==> src/rtl/motion_update_broadcast_arbiter.sv <==
// Round-robin arbiter sharing one broadcast bus between NUM_REQ motion-update pipelines,
// sequencing IDLE/BROADCAST/DRAIN/GUARD/DONE. Optional watchdog: define MU_ARB_TIMEOUT_EN.
module motion_update_broadcast_arbiter #(
  parameter int DATA_WIDTH     = 32,
  parameter int CELL_ID_WIDTH  = 4,
  parameter int NUM_REQ        = 4,
  parameter int GUARD_CYCLES   = 3,
  parameter int COUNT_WIDTH    = 16,
  parameter int TIMEOUT_CYCLES = 1024
) (
  input  logic                                 clk,
  input  logic                                 rst,
  input  logic                                 in_start,
  input  logic [NUM_REQ-1:0]                   in_req_valid,
  input  logic [NUM_REQ*3*DATA_WIDTH-1:0]      in_req_data,
  input  logic [NUM_REQ*3*CELL_ID_WIDTH-1:0]   in_req_dst_cell,
  input  logic [NUM_REQ-1:0]                   in_req_done,
  output logic [NUM_REQ-1:0]                   out_req_ready,
  output logic                                 out_motion_update_enable,
  output logic [3*DATA_WIDTH-1:0]              out_data,
  output logic [3*CELL_ID_WIDTH-1:0]           out_data_dst_cell,
  output logic                                 out_data_valid,
  output logic                                 out_busy,
  output logic                                 out_done,
  output logic [COUNT_WIDTH-1:0]               out_beat_count
`ifdef MU_ARB_TIMEOUT_EN
  ,
  output logic                                 out_timeout
`endif
);

  localparam int PTR_W = (NUM_REQ > 1) ? $clog2(NUM_REQ) : 1;
  localparam int GW    = $clog2(GUARD_CYCLES + 1);
  localparam int BW    = 3 * DATA_WIDTH;
  localparam int CW    = 3 * CELL_ID_WIDTH;

  if (NUM_REQ < 2 || GUARD_CYCLES < 2 || TIMEOUT_CYCLES < 2) begin : g_bad_params
    $error("motion_update_broadcast_arbiter: NUM_REQ, GUARD_CYCLES and TIMEOUT_CYCLES must be >= 2");
  end

  typedef enum logic [2:0] {IDLE, BROADCAST, DRAIN, GUARD, DONE} state_t;

  state_t                 state_q, state_d;
  logic [PTR_W-1:0]       ptr_q;
  logic [NUM_REQ-1:0]     done_flags_q;
  logic [GW-1:0]          guard_cnt_q;
  logic [COUNT_WIDTH-1:0] beat_count_q;
  logic                   enable_q, busy_q, done_q;
  logic                   enable_d, busy_d, done_d;
  logic [NUM_REQ-1:0]     grant;
  logic [PTR_W-1:0]       grant_idx;
  logic [PTR_W:0]         cand;
  logic                   found;
  logic                   handshake;
  logic                   all_done;
  logic                   timeout_hit;
  logic [BW-1:0]          sel_data;
  logic [CW-1:0]          sel_dst;
  logic [BW-1:0]          data_p1;
  logic [CW-1:0]          dst_p1;
  logic                   vld_p1;

  function automatic logic [COUNT_WIDTH-1:0] sat_inc(input logic [COUNT_WIDTH-1:0] v);
    return (&v) ? v : v + COUNT_WIDTH'(1);
  endfunction

  // First valid requester at or after the pointer, wrapping modulo NUM_REQ.
  always_comb begin
    grant     = '0;
    grant_idx = '0;
    found     = 1'b0;
    cand      = '0;
    if (state_q == BROADCAST) begin
      for (int k = 0; k < NUM_REQ; k++) begin
        cand = {1'b0, ptr_q} + (PTR_W+1)'(k);
        if (cand >= (PTR_W+1)'(NUM_REQ)) cand = cand - (PTR_W+1)'(NUM_REQ);
        if (!found && in_req_valid[cand[PTR_W-1:0]]) begin
          found                   = 1'b1;
          grant_idx               = cand[PTR_W-1:0];
          grant[cand[PTR_W-1:0]]  = 1'b1;
        end
      end
    end
  end

  assign out_req_ready = grant;
  assign handshake     = |(grant & in_req_valid);
  assign all_done      = &(done_flags_q | in_req_done);

  always_comb begin
    sel_data = '0;
    sel_dst  = '0;
    for (int i = 0; i < NUM_REQ; i++) begin
      if (grant[i]) begin
        sel_data = in_req_data[i*BW +: BW];
        sel_dst  = in_req_dst_cell[i*CW +: CW];
      end
    end
  end

  always_comb begin
    state_d = state_q;
    case (state_q)
      IDLE:      if (in_start) state_d = BROADCAST;
      BROADCAST: if ((all_done && !(|in_req_valid)) || timeout_hit) state_d = DRAIN;
      DRAIN:     state_d = GUARD;
      GUARD:     if (guard_cnt_q == GW'(GUARD_CYCLES - 1)) state_d = DONE;
      DONE:      state_d = IDLE;
      default:   state_d = IDLE;
    endcase
  end

  always_comb begin
    enable_d = (state_d == BROADCAST) || (state_d == DRAIN);
    busy_d   = (state_d != IDLE);
    done_d   = (state_d == DONE);
  end

  // Stage p1: registered control and the broadcast beat one cycle after its handshake.
  always_ff @(posedge clk) begin
    if (rst) begin
      state_q      <= IDLE;
      ptr_q        <= '0;
      done_flags_q <= '0;
      guard_cnt_q  <= '0;
      beat_count_q <= '0;
      enable_q     <= 1'b0;
      busy_q       <= 1'b0;
      done_q       <= 1'b0;
      vld_p1       <= 1'b0;
      data_p1      <= '0;
      dst_p1       <= '0;
    end else begin
      state_q  <= state_d;
      enable_q <= enable_d;
      busy_q   <= busy_d;
      done_q   <= done_d;
      vld_p1   <= handshake;
      data_p1  <= handshake ? sel_data : '0;
      dst_p1   <= handshake ? sel_dst  : '0;
      guard_cnt_q <= (state_q == GUARD) ? guard_cnt_q + GW'(1) : '0;
      if (state_q == IDLE && in_start) begin
        done_flags_q <= '0;
        beat_count_q <= '0;
      end else if (state_q == BROADCAST) begin
        done_flags_q <= done_flags_q | in_req_done;
        if (handshake) begin
          ptr_q        <= (grant_idx == PTR_W'(NUM_REQ - 1)) ? '0 : grant_idx + PTR_W'(1);
          beat_count_q <= sat_inc(beat_count_q);
        end
      end
    end
  end

`ifdef MU_ARB_TIMEOUT_EN
  localparam int TW = $clog2(TIMEOUT_CYCLES + 1);
  logic [TW-1:0] idle_cnt_q;
  logic          timeout_q;

  // idle_cnt_q holds the number of cycles elapsed since the last handshake (or pass start).
  assign timeout_hit = (state_q == BROADCAST) && !handshake &&
                       (idle_cnt_q == TW'(TIMEOUT_CYCLES - 1));

  always_ff @(posedge clk) begin
    if (rst) begin
      idle_cnt_q <= '0;
      timeout_q  <= 1'b0;
    end else if (state_q == IDLE && in_start) begin
      idle_cnt_q <= '0;
      timeout_q  <= 1'b0;
    end else if (state_q == BROADCAST) begin
      idle_cnt_q <= handshake ? TW'(1) : idle_cnt_q + TW'(1);
      if (timeout_hit) timeout_q <= 1'b1;
    end
  end

  assign out_timeout = timeout_q;
`else
  assign timeout_hit = 1'b0;
`endif

  assign out_motion_update_enable = enable_q;
  assign out_busy                 = busy_q;
  assign out_done                 = done_q;
  assign out_beat_count           = beat_count_q;
  assign out_data                 = data_p1;
  assign out_data_dst_cell        = dst_p1;
  assign out_data_valid           = vld_p1;

endmodule

==> config.mk <==
export PLATFORM = asap7
export DESIGN_NAME = motion_update_broadcast_arbiter
export DESIGN_NICKNAME = d
export VERILOG_FILES = /design/src/rtl/motion_update_broadcast_arbiter.sv
export SDC_FILE = /design/constraint.sdc
export NUM_CORES = 1
export LEC_CHECK = 0
export ABC_AREA = 1
export BUFFER_PORTS_ARGS = -buffer_cell BUFx2_ASAP7_75t_R
export CAP_MARGIN = 20
export CORE_MARGIN = 1
export CORE_UTILIZATION = 35
export CORNER = BC
export DETAILED_ROUTE_END_ITERATION = 8
export PLACE_DENSITY_LB_ADDON = 0.1
export SYNTH_ARGS = -nofsm -noshare
export SYNTH_HDL_FRONTEND = slang
export SYNTH_SLANG_ARGS = --single-unit
==> constraint.sdc <==
# times in ps, capacitances in fF
create_clock -name clk -period 265 [get_ports clk]
set_input_delay 13.25 -clock clk [delete_from_list [all_inputs] [get_ports clk]]
set_output_delay 13.25 -clock clk [all_outputs]
set_load 2 [all_outputs]
==> impl_metrics.toml, run 1 <==
[yosys]
synth.area.top_cells = "DFFHQNx1, NOR2x1, NOR3x1, INVx1, AOI21x1"
synth_top_area_frac = 0.266
ys_ff_latch = 138
synth_area_leader_cell = "DFFHQNx1"
ys_warn_count = 1
yosysSeqAreaShare = 0.266
netlist_area_um2 = 151
postSynthCellCount = 1416
syn_avg_cell_area_um2 = 0.107
syn-num-nets = 1859
synth_cell_types = 30

[cells_and_area]
fill_cells = 1863
area_growth_pct = 97.6
multi_input_area_um2 = 90.5
final_net_count = 3561
drive_above_1_share = 0.626
final_cell_mix = "BUFx2, INVx1, NOR2x1"
stdcell_area_um2 = 299
utilization = 0.702
final_common_cell = "BUFx2"
regArea_um2 = 40.2
num_antenna_cells = 0

[grt]
grt_pass1_vias = 16000
grt_max_degree = 17
grt_pass1_wl_um = 8100
overflow = 0
grt_usage = 0.125

[cts]
h-tree-depth = 4
clockRootBuffer = "BUFx4"
cts.clk_slew.worst_paths_ps = 12
cts.sink_count = 138
clock_latency_ps = 63
cts_made_buffers = 17
clockBufferDepth = 2
cts_tree = "done"

[setup_path]
start_kind = "flip-flop"
cp_data_required_time_ps = 252
cpPeakStageDelay_ps = 42
crit_top_cell = "BUFx6f"
r2r_slack_ps = -42
worstReg2RegEnd = "out_data[71]$_SDFF_PP0_"
cp.buffers_inverters = 6
endpoint_kind = "output pin"
crit_fanout = 6
path_cells = "BUFx6f -> XNOR2x2 -> BUFx3 -> NAND2x1 -> OAI21x1 -> AOI21x1 -> NOR2x2 -> BUFx6f -> NOR2x2 -> BUFx6f -> BUFx12f -> BUFx6f"
r2r_start = "ptr_q[0]$_SDFFE_PP0P_"
r2r_cells = 15
crit_family = "buffers and inverters"
path_class = "reg2out"
cp.arrival_ps = 303
cp_slowest_cell = "DFFHQNx1"

[sta]
finClkSkew_ps = 3.66
setup_ws_ps = -51.0
worstMarginPinSlew_ps = 59.3
fmax_ghz = 3.17
fin_crit_ps = 316
hold_viol = 47
setup_viol = 129
relSlewSlack = 0.815
maxSlewViolCount = 0
period_share = 1.19
finalSetupTns_ps = -4132
rsz0062_at_grt = "yes"
hold_slack_ps = -9.69

[placement]
hpwl_um = 4200
place.gp.congestion = 0.580
dp_slack_ps = -13.9
placed_area_um2 = 208
place.port_buffers = 574

[status]
violations = "hold timing, setup timing"
outcome = "complete, but fails checks"

[routing]
postRouteAntennaNets = 0
viasPerCell = 5.85
drt_first_pass_iters = 4
dr.first_iter.drc_count = 188
vias = 19200
routedWlPerCell_um = 2.01
drc_errors = 0
wirelength_um = 6590

[floorplanning]
rows = 76
io_pins = 575
core_um2 = 426
die_area_um2 = 519
dieWidth_um = 22.8
start_util = 0.355
die_y_um = 22.8

[pwr]
total_power_w = 0.00494
power.density_nw_per_um2 = 16500
total_leakage_power_nw = 202
ir_worst_vdd_v = 0.0101

[hold_path]
hp-class = "in2reg"
hp-start = "in_req_dst_cell[25]"
min_to = "out_data_dst_cell[1]$_SDFF_PP0_"
holdPathStages = 5

[run]
maxCapViolCount = 0
==> synthesized netlist by cell type <==
cell,instances
NAND3x1,5
XNOR2x2,1
BUFx2,43
OR2x2,1
AND4x1,5
INVx1,370
INVx2,1
AND2x2,109
DFFHQNx1,138
NOR2x1,247
OAI21x1,24
OR3x1,1
XOR2x2,15
AOI211x1,1
AOI21x1,136
AND5x1,1
NAND2x1,158
AO21x1,4
NOR2x2,3
NOR3x1,112
INVx3,2
BUFx3,14
BUFx12f,2
NAND2x2,2
BUFx6f,6
AND3x1,5
OA211x2,4
NOR3x2,1
BUFx4f,2
OA21x2,3
==> cell families after synthesis <==
group                  share of synthesized area
XOR/XNOR                                  0.0170
AO/OA/AOI/OAI                              0.132
AND/OR/NAND/NOR                            0.437
flip-flops                                 0.266
buffers and inverters                      0.148
==> routing by layer <==
metal  track usage  up-vias  wire length, µm
M7               0        -                6
M1               -     7533                -
M3           0.256     1537             3260
M4          0.0442      476              795
M2           0.251     9630             2010
M5          0.0600        4              518
M6               0        4                1
==> sequential cells by signal, summed over array words and instances (netlist names) <==
name / flops
out_busy: 1
guard_cnt_q: 2
out_motion_update_enable: 1
done_flags_q: 4
out_data_dst_cell: 12
out_beat_count: 16
out_data: 96
state_q: 3
out_data_valid: 1
ptr_q: 2
==> metrics by stage <==
stage | hold slack (ps) | std cells
2_1_floorplan | 18.2 | 1416
3_3_place_gp | 30.8 | 2202
3_5_place_dp | 30.5 | 2202
4_1_cts | -24.6 | 2722
5_1_grt | -13.1 | 3281
6_report | -9.69 | 3281
==> where the power goes <==
part | switching, W | leakage [nW] | internal, W
clock network | 0.000330 | 5.26 | 0.000571
logic | 0.00152 | 174 | 0.00154
registers | 0.0000301 | 22.7 | 0.000938
==> worst register-to-register path, delay by kind of cell (launching register included) <==
kind / cells / stage delay, ps
buffers and inverters: 6 / 99
and+or+nand+nor: 4 / 61
AOI/OAI and AO/OA: 4 / 60
DFF: 1 / 42
xor gates and xnor gates: 1 / 34
==> cell type report <==
class	instances	share of cell area
timing repair buffer	1750	0.473
clock inverter	3	0.000732
sequential	138	0.135
inverter	373	0.0553
multi-input combinational	838	0.303
clock buffer	27	0.0181
tap	152	0.0148
==> timing repair <==
| action | 4_1_cts | 5_1_grt |
|---|---|---|
| resized for setup | 98 | 40 |
| setup buffers | 21 | 8 |
| pin swaps | 14 | 14 |
| gates cloned | 13 | 3 |
| hold endpoints to repair | 121 | 108 |
| hold buffers | 456 | 548 |
| setup endpoints to repair | 128 | 129 |
==> worst max-delay path by stage <==
| stage | slack (ps) | cells after the start | endpoint | startpoint |
|---|---|---|---|---|
| 6_report | -51 | 12 | out_req_ready[2] | ptr_q[0]$_SDFFE_PP0P_ |
| 5_1_grt | -64 | 13 | out_req_ready[2] | ptr_q[0]$_SDFFE_PP0P_ |
| 4_1_cts | -55 | 13 | out_req_ready[2] | ptr_q[0]$_SDFFE_PP0P_ |
| 3_5_place_dp | -14 | 15 | out_data[22]$_SDFF_PP0_ | ptr_q[0]$_SDFFE_PP0P_ |
| 3_3_place_gp | -13 | 13 | out_data[88]$_SDFF_PP0_ | ptr_q[0]$_SDFFE_PP0P_ |
| 2_1_floorplan | -17 | 11 | out_beat_count[10]$_SDFFE_PP0P_ | out_beat_count[0]$_SDFFE_PP0P_ |
No activity file was read; power rests on OpenSTA's default activity.
==> inputs of run 2 (changes only) <==
--- a/config.mk
+++ b/config.mk
@@ -9,7 +9,7 @@
 export BUFFER_PORTS_ARGS = -buffer_cell BUFx2_ASAP7_75t_R
 export CAP_MARGIN = 20
 export CORE_MARGIN = 1
-export CORE_UTILIZATION = 35
+export CORE_UTILIZATION = 44
 export CORNER = BC
 export DETAILED_ROUTE_END_ITERATION = 8
 export PLACE_DENSITY_LB_ADDON = 0.1
==> impl_metrics.toml, run 2 (synthesis results as in run 1) <==
[setup_path]
endpoint_kind = "output pin"
start_kind = "flip-flop"
cpPeakStageDelay_ps = 39
crit_family = "buffers and inverters"
crit_fanout = 8
path_class = "reg2out"
crit_top_cell = "NOR2x2"
cp_slowest_cell = "DFFHQNx1"
cp.arrival_ps = 291
path_cells = "BUFx6f -> XNOR2x2 -> INVx3 -> NOR2x2 -> NOR2x2 -> NOR2x2 -> OAI21x1 -> NOR2x2 -> NAND2x2 -> BUFx6f -> BUFx12f -> INVx3 -> BUFx6f"
cp.buffers_inverters = 6
cp_data_required_time_ps = 252

[cts]
clock_latency_ps = 64
cts.clk_slew.worst_paths_ps = 13
cts_tree = "done"
clockBufferDepth = 2
clockRootBuffer = "BUFx4"
cts.sink_count = 138
cts_made_buffers = 17
h-tree-depth = 4

[sta]
worstMarginPinSlew_ps = 61.9
setup_ws_ps = -39.3
maxSlewViolCount = 0
fmax_ghz = 3.29
hold_viol = 56
fin_crit_ps = 304
finClkSkew_ps = 3.68
period_share = 1.15
hold_slack_ps = -9.77
rsz0062_at_grt = "yes"
relSlewSlack = 0.806
setup_viol = 129

[cells_and_area]
fill_cells = 1121
largest_reg_flops = 96
regArea_um2 = 40.2
area_growth_pct = 90.9
final_cell_mix = "BUFx2, INVx1, NOR2x1"
num_antenna_cells = 0
drive_above_1_share = 0.618
multi_input_area_um2 = 90.3
final_net_count = 3500
stdcell_count = 3206
final_common_cell = "BUFx2"

[routing]
postRouteAntennaNets = 0
drc_errors = 0
vias = 20100
drt_first_pass_iters = 4
viasPerCell = 6.27
routedWlPerCell_um = 2.33
wirelength_um = 7480
dr.first_iter.drc_count = 237

[floorplanning]
die_area_um2 = 422
start_util = 0.446
die_y_um = 20.5
core_um2 = 339
dieWidth_um = 20.5
io_pins = 575
rows = 68

[grt]
grt_pass1_wl_um = 8140
grt_usage = 0.153
overflow = 0
grt_max_degree = 38
grt_pass1_vias = 16100

[placement]
numPlacedInstances = 2154
place.gp.congestion = 0.614
place.port_buffers = 574
hpwl_um = 3990
dp_slack_ps = -15.4

[hold_path]
hp-class = "in2reg"

[status]
violations = "hold timing, setup timing"
outcome = "complete, but fails checks"

[run]
maxCapViolCount = 0

[pwr]
power.density_nw_per_um2 = 16500
ir_worst_vdd_v = 0.00803
total_leakage_power_nw = 189
==> run 2: final cells by class <==
class | count | area share
flip-flops and latches | 138 | 0.139
inverters | 373 | 0.0571
clock inverters | 7 | 0.00187
multi-input cells | 838 | 0.313
repair buffers | 1689 | 0.457
well taps | 136 | 0.0137
clock buffers | 25 | 0.0179
==> run 2: path summary, 6_finish.rpt <==
path | slack, ps | from | end | cells after the start
worst min register to register | 46 | guard_cnt_q[0]$_SDFF_PP0_ | guard_cnt_q[0]$_SDFF_PP0_ | 1
worst max register to register | -34 | ptr_q[0]$_SDFFE_PP0P_ | out_data[63]$_SDFF_PP0_ | 18
worst max-delay path | -39 | ptr_q[0]$_SDFFE_PP0P_ | out_req_ready[3] | 13
worst min-delay path | -10 | in_req_data[219] | out_data[27]$_SDFF_PP0_ | 5
==> run 2: power breakdown <==
group / internal [W] / switching (W) / total, W
clock: 0.000557 / 0.000364 / 0.000921
sequential: 0.000937 / 0.0000350 / 0.000972
combinational: 0.00135 / 0.00153 / 0.00288
total: 0.00285 / 0.00193 / 0.00477
==> run 2: tightest hold or removal path, cell delays in order <==
cell     delay, ps
BUFx2           11
BUFx2           13
BUFx2           13
NAND2x1          9
AOI21x1          8
==> run 2: timing repair <==
item,4_1_cts,5_1_grt
pin swaps,14,11
hold buffers,446,536
setup buffers,26,5
gates resized for setup,76,6
gates cloned,7,0
setup endpoints to repair,129,129
hold endpoints to repair,121,108
==> run 2: per-stage QoR <==
stage          utilization  power, W  setup TNS (ps)  cell area (µm²)
2_1_floorplan            -   0.00262            -564              154
3_3_place_gp         0.600   0.00316           -1013              203
3_5_place_dp         0.600   0.00317           -1618              203
4_1_cts              0.733   0.00446           -2147              249
5_1_grt              0.851   0.00486           -4416              289
6_report             0.851   0.00477           -3186              289
==> run 2: routing by layer <==
layer  routed length [µm]  track usage  vias to the layer above  share of wire
M1                      -            -                     7415              -
M2                   1960        0.299                     9951           0.26
M3                   3780        0.312                     2118           0.51
M4                   1020       0.0580                      617           0.14
M5                    696       0.0800                        6          0.093
M6                      7            0                        2        0.00094
M7                      5            0                        -        0.00067
